$ cat src/rtl/nmi_pkg.sv
// Shared definitions for the NMI scheduler: FSM states, source indices,
// default timing parameters and counter widths.
package nmi_pkg;

  typedef enum logic [2:0] {
    IDLE     = 3'd0,
    ARMED    = 3'd1,
    PULSE    = 3'd2,
    ACTIVE   = 3'd3,
    CLEARING = 3'd4
  } nmi_state_t;

  // Request source indices; lower index means higher priority.
  localparam int unsigned SRC_SPI = 0;
  localparam int unsigned SRC_BTN = 1;
  localparam int unsigned SRC_BRK = 2;
  localparam int unsigned SRC_DBG = 3;

  localparam int unsigned PULSE_LEN_DEF = 16;
  localparam int unsigned CLR_RFSH_DEF  = 3;

  // Counter widths cover the legal parameter ranges (1..255, 1..7).
  localparam int unsigned PCNT_W = 8;
  localparam int unsigned RCNT_W = 3;

endpackage

$ cat src/rtl/nmi_prio_enc.sv
// Fixed-priority encoder: reports whether any request is pending and the
// lowest set index (index 0 wins).
//   i_pend : pending request bits
//   o_any  : 1 when any bit of i_pend is set
//   o_idx  : lowest set index (0 when none set)
module nmi_prio_enc #(
  parameter int unsigned NSRC = 4
) (
  input  logic [NSRC-1:0]         i_pend,
  output logic                    o_any,
  output logic [$clog2(NSRC)-1:0] o_idx
);

  localparam int unsigned IW = $clog2(NSRC);

  // Scan from the top so the lowest set index is written last.
  always_comb begin
    o_any = |i_pend;
    o_idx = '0;
    for (int i = int'(NSRC) - 1; i >= 0; i--) begin
      if (i_pend[i]) o_idx = IW'(i);
    end
  end

endmodule

$ cat src/rtl/nmi_sched.sv
// NMI scheduler: latches rising edges of the request sources, arbitrates by
// fixed priority, fires a fixed-length NMI pulse at frame INT start when the
// CPU is outside ROM, and tracks the in-NMI memory window until software
// clears it and the required refresh cycles have elapsed.
//   fclk, rst      : clock, synchronous active-high reset
//   zpos, rfsh_n   : Z80 clock strobe and refresh (active low)
//   req, mask      : request levels and per-source edge masks
//   int_start      : frame INT start strobe
//   last_m1_rom    : last opcode fetch came from ROM
//   clr_nmi        : software clear strobe
//   gen_nmi        : drive NMI_N low
//   in_nmi         : NMI window active
//   cause          : source index of the current NMI
//   pend           : pending request bits
module nmi_sched
  import nmi_pkg::*;
#(
  parameter int unsigned NSRC      = 4,
  parameter int unsigned PULSE_LEN = PULSE_LEN_DEF,
  parameter int unsigned CLR_RFSH  = CLR_RFSH_DEF
) (
  input  logic                    fclk,
  input  logic                    rst,
  input  logic                    zpos,
  input  logic                    rfsh_n,
  input  logic [NSRC-1:0]         req,
  input  logic [NSRC-1:0]         mask,
  input  logic                    int_start,
  input  logic                    last_m1_rom,
  input  logic                    clr_nmi,
  output logic                    gen_nmi,
  output logic                    in_nmi,
  output logic [$clog2(NSRC)-1:0] cause,
  output logic [NSRC-1:0]         pend
);

  localparam int unsigned CW = $clog2(NSRC);

  nmi_state_t        r_state;
  logic [NSRC-1:0]   r_req;
  logic [NSRC-1:0]   r_pend;
  logic [CW-1:0]     r_cause;
  logic [PCNT_W-1:0] r_pcnt;
  logic [RCNT_W-1:0] r_rcnt;
  logic              r_gen;
  logic              r_in;

  logic [NSRC-1:0]   w_rise;
  logic [NSRC-1:0]   w_clr;
  logic              w_any;
  logic [CW-1:0]     w_g;
  logic              w_grant;

  nmi_prio_enc #(.NSRC(NSRC)) u_prio (
    .i_pend (r_pend),
    .o_any  (w_any),
    .o_idx  (w_g)
  );

  assign w_rise  = req & ~r_req & ~mask;
  assign w_grant = (r_state == ARMED) && int_start && !last_m1_rom;

  // One-hot clear of the granted source; applied after the set so clear wins.
  always_comb begin
    w_clr = '0;
    for (int i = 0; i < int'(NSRC); i++) begin
      w_clr[i] = w_grant && (w_g == CW'(i));
    end
  end

  // Edge detect, pending latch and scheduling FSM.
  always_ff @(posedge fclk) begin
    if (rst) begin
      r_state <= IDLE;
      r_req   <= '0;
      r_pend  <= '0;
      r_cause <= '0;
      r_pcnt  <= '0;
      r_rcnt  <= '0;
      r_gen   <= 1'b0;
      r_in    <= 1'b0;
    end else begin
      r_req  <= req;
      r_pend <= (r_pend | w_rise) & ~w_clr;
      case (r_state)
        IDLE: begin
          if (w_any) r_state <= ARMED;
        end
        ARMED: begin
          // ROM-resident code defers the NMI to a later frame.
          if (w_grant) begin
            r_state <= PULSE;
            r_gen   <= 1'b1;
            r_in    <= 1'b1;
            r_cause <= w_g;
            r_pcnt  <= PCNT_W'(PULSE_LEN - 1);
          end
        end
        PULSE: begin
          if (r_pcnt == '0) begin
            r_gen   <= 1'b0;
            r_state <= ACTIVE;
          end else begin
            r_pcnt <= r_pcnt - PCNT_W'(1);
          end
        end
        ACTIVE: begin
          if (clr_nmi) begin
            r_state <= CLEARING;
            r_rcnt  <= RCNT_W'(CLR_RFSH);
          end
        end
        CLEARING: begin
          // Window stays mapped until enough refresh cycles follow the clear.
          if (clr_nmi) begin
            r_rcnt <= RCNT_W'(CLR_RFSH);
          end else if (r_rcnt == '0) begin
            r_in    <= 1'b0;
            r_state <= w_any ? ARMED : IDLE;
          end else if (zpos && !rfsh_n) begin
            r_rcnt <= r_rcnt - RCNT_W'(1);
          end
        end
        default: r_state <= IDLE;
      endcase
    end
  end

  assign gen_nmi = r_gen;
  assign in_nmi  = r_in;
  assign cause   = r_cause;
  assign pend    = r_pend;

endmodule

$ cat config.mk
export PLATFORM = ihp-sg13g2
export DESIGN_NAME = nmi_sched
export DESIGN_NICKNAME = d
export VERILOG_FILES = /design/src/rtl/nmi_pkg.sv /design/src/rtl/nmi_prio_enc.sv /design/src/rtl/nmi_sched.sv
export SDC_FILE = /design/constraint.sdc
export NUM_CORES = 1
export LEC_CHECK = 0
export ABC_AREA = 1
export BUFFER_PORTS_ARGS = -buffer_cell sg13g2_buf_2
export CAP_MARGIN = 10
export CELL_PAD_IN_SITES_DETAIL_PLACEMENT = 0
export CELL_PAD_IN_SITES_GLOBAL_PLACEMENT = 1
export CORE_MARGIN = 20
export CORE_UTILIZATION = 25
export DETAILED_ROUTE_END_ITERATION = 6
export GPL_TIMING_DRIVEN = 0
export PLACE_DENSITY_LB_ADDON = 0.05
export SLEW_MARGIN = 30
export SYNTH_ARGS = -nofsm -noshare
export SYNTH_HDL_FRONTEND = slang
export SYNTH_SLANG_ARGS = --single-unit
$ cat constraint.sdc
create_clock -name fclk -period 2.1 [get_ports fclk]
set_input_delay 0.315 -clock fclk [delete_from_list [all_inputs] [get_ports fclk]]
set_output_delay 0.315 -clock fclk [all_outputs]
set_load 0.05 [all_outputs]
==> parameters.txt <==
Parameter                              Value

Placed design
  HPWL after detailed placement ... 3630 um
  Port buffer count ... 22
  Post-placement cell area ... 2840 um^2
  Post-Place Cells ... 220
  RD Place Congestion ... 0.493

Die
  Placeable core region ... 9300 um^2
  Die Footprint ... 19300 um^2
  Die height ... 139 um
  I/O pin cnt ... 23
  Tap cells ... 0
  X dimension of the die ... roughly 140 um
  Starting utilization of the core area ... 0.262
  Site row count ... 25

Finish
  Signed area change from the synthesized netlist to the final layout ... 19.6%
  Share of cells above drive strength 1 ... 0.150
  FILL cells ... 660
  Layout Utilization ... 0.314
  Ant. Diodes ... 0
  Number of standard cells in the final layout excluding fillers ... 227
  Final layout net count ... 242
  Final standard cell area without fillers ... a little under 3000 um^2

Critical path
  Setup crit end kind ... flip-flop
  Crit-path cells ... nor2_2 > nand3_1 > nor3_2 > nand3_1 > nand2_2 > nand2_2 > inv_4 > nand2_1 > a21oi_1
  Required time of the critical path ... 2.16 ns
  Slowest stage cell, crit path ... sg13g2_dfrbpq_1
  Number of buffers and inverters on the critical path ... 1
  Peak per-stage delay on the critical path ... between 0.2 and 0.25 ns
  Kind of launch point of the worst setup path ... flip-flop
  Arr. time, crit path ... 1.41 ns
  Crit Path Max Fanout ... 8
  Cell count along the critical path ... 9
  Cell class contributing the biggest share of worst-path delay ... simple AND/OR/NAND/NOR gates
  Cell count of the worst reg-to-reg path ... 9
  Path type of the worst setup path ... flip-flop to flip-flop

Outcome
  Result of the run ... finished, final reports clean

Synth
  YS warnings ... 1
  Cell count after synthesis ... ~170
  Flop and latch count out of synthesis ... 26
  Portion of the post-synthesis area used by sequential elements ... 0.522
  Average cell area after synthesis ... roughly 14 um^2
  Largest area contributor in the netlist ... sg13g2_dfrbpq_1
  Cell types with the largest area share after synthesis ... sg13g2_dfrbpq_1, sg13g2_a21oi_1, sg13g2_nand2_1
  Count of unique library cells instantiated by Yosys ... 23
  Combined area of all synthesized cells ... between 2000 and 2500 um^2
  Area share of the largest cell type after synthesis ... 0.522

Route
  WL Metal4 ... 34 um
  First-pass DRT Iterations ... 4
  Metal2 Routed Length ... 2220 um
  Number of vias per cell ... about 5.2
  Routed Metal3 length ... approximately 2300 um
  Routed WL per cell ... 20.3 um
  DRC violation count after routing ... 0
  Post-route antenna net violation count ... 0
  Number of DRC markers after the initial detailed-route iteration ... 38
  Overall via count from detail_route ... 1187
  Final routed wirelength across all metal layers ... around 4600 um

Clock network
  Post-CTS Hold Fix Bufs ... 0
  Htree depth ... 2
  Clock tree from TritonCTS ... built
  CTS root buf ... sg13g2_buf_4
  # clock sinks ... 26
  Clock transition time at the flip-flop clock pins of the worst setup and hold paths ... 0.05 ns
  Number of gates resized after CTS ... 0
  Post-CTS setup buffer count ... 0
  Clock latency on the worst-skew pair ... 0.20 ns
  Maximum count of clock buffers along a single path ... 2
  CTS buffer count ... 5

Power
  Power Density ... 456 nW/um^2
  VDD IR-drop max ... 1960 uV
  Leakage power of the design ... 400 nW

Global routing
  Pin count of the biggest net entering global routing ... 9
  Total congestion overflow ... 0
  Total global routing track utilization ... 0.0354
  Number of global-route vias before repair ... 1295
  Initial antenna violation count ... 0
  Wire length of the first global-routing pass ... 7480 um

STA
  Unrepaired setup endpoints after global routing ... false
  Period utilization ... 0.641
  Max-fanout violation count ... 0
  Clock skew after layout ... 0.00292 ns
  Final number of max-transition violations ... 0
  Final Hold Viols ... 0
  Maximum clock frequency ... 743 MHz
  Final min period ... 1.35 ns
  Final count of negative-setup-slack endpoints ... 0
  Worst Max-Slew Pin Slew ... ~0.31 ns
  Relative slew slack ... 0.878
  TNS Setup ... 0 ns

Hold path
  Number of cells traversed by the worst hold path ... 3
  Hold Crit Class ... primary input to flip-flop

Run
  Number of maximum-capacitance constraint violations ... 0
worst reg2reg max path: cells and delay by family (launching register included):
family          cells  stage delay [ns]
simple gates        7             0.84
buf+inv             1             0.08
flops               1             0.22
compound gates      1             0.08
placed cells by master, fill, tap and decap left out:
cell type / n
sg13g2_inv_1: 31
sg13g2_nand2_1: 26
sg13g2_dfrbpq_1: 26
sg13g2_tiehi: 26
sg13g2_buf_2: 22
sg13g2_a21oi_1: 21
sg13g2_nor2_1: 19
sg13g2_o21ai_1: 13
sg13g2_nor3_1: 9
sg13g2_nand3_1: 5
sg13g2_buf_4: 5
sg13g2_buf_1: 4
sg13g2_nand2b_1: 3
sg13g2_a22oi_1: 3
sg13g2_nor3_2: 2
sg13g2_nand2_2: 2
sg13g2_nor2b_1: 2
sg13g2_nor2_2: 1
sg13g2_inv_2: 1
sg13g2_or3_1: 1
sg13g2_a221oi_1: 1
sg13g2_inv_4: 1
sg13g2_xnor2_1: 1
sg13g2_nand4_1: 1
sg13g2_nor4_1: 1
power breakdown:
part	total (mW)	switching, mW	internal (mW)
sequential	0.786	0.0293	0.757
combinational	0.340	0.229	0.111
clock	0.206	0.114	0.0912
total	1.33	0.373	0.959
cell families after synthesis:
| group | synth area share |
|---|---|
| xor gates and xnor gates | 0.00595 |
| DFF | 0.522 |
| other | 0.00297 |
| buffers and inverters | 0.0781 |
| and+or+nand+nor | 0.245 |
| AOI/OAI and AO/OA | 0.146 |
worst paths after layout:
kind | from | endpoint | slack, ns
setup / recovery | r_pcnt[0]$_SDFFE_PP0P_ | r_pcnt[5]$_SDFFE_PP0P_ | 0.75
hold reg to reg | r_rcnt[2]$_SDFFE_PP0P_ | r_rcnt[2]$_SDFFE_PP0P_ | 0.28
setup reg to reg | r_pcnt[0]$_SDFFE_PP0P_ | r_pcnt[5]$_SDFFE_PP0P_ | 0.75
hold / removal | req[0] | r_req[0]$_SDFF_PP0_ | 0.27
flip-flops by register name, summed over array words and instances (netlist names):
name and flops:
cause 2, r_pcnt 8, r_req 4, r_rcnt 3, r_state 3, gen_nmi 1, pend 4, in_nmi 1
layout make-up:
type | instances | area (um^2) | area share
multi-input cells | 111 | 969 | 0.332
clock inverters | 2 | 10.9 | 0.00373
flip-flops and latches | 26 | 1270 | 0.436
clock buffers | 5 | 72.6 | 0.0249
plain buffers | 2 | 14.5 | 0.00497
repair buffers | 24 | 214 | 0.0733
tie cells | 26 | 189 | 0.0646
inverters | 31 | 176 | 0.0603
synthesized netlist by cell type (all sizes together):
cell     n
a221oi   1
nor3    11
nand2   28
inv     31
nand3    5
o21ai   13
nor2    20
or3      1
nand4    1
nand2b   3
dfrbpq  26
a21oi   21
nor4     1
buf      2
nor2b    2
a22oi    3
tiehi    1
xnor2    1
metal layers:
layer | share of wire | up-vias | track usage
Metal5 | 0 | - | 0
Metal4 | 0.0074 | 0 | 0
Metal3 | 0.51 | 10 | 0.0669
Metal2 | 0.48 | 515 | 0.0751
Metal1 | - | 662 | -
stage by stage:
| stage | worst slack (ns) | hold WS, ns | total power [mW] |
|---|---|---|---|
| CTS | 0.711 | 0.259 | 1.35 |
| finish | 0.755 | 0.272 | 1.33 |
| global route | 0.564 | 0.250 | 1.43 |
| global placement | 0.780 | 0.270 | 1.13 |
| floorplan | 1.03 | 0.254 | 1.05 |
| detailed placement | 0.734 | 0.268 | 1.14 |
(Power assumes the default switching activity.)
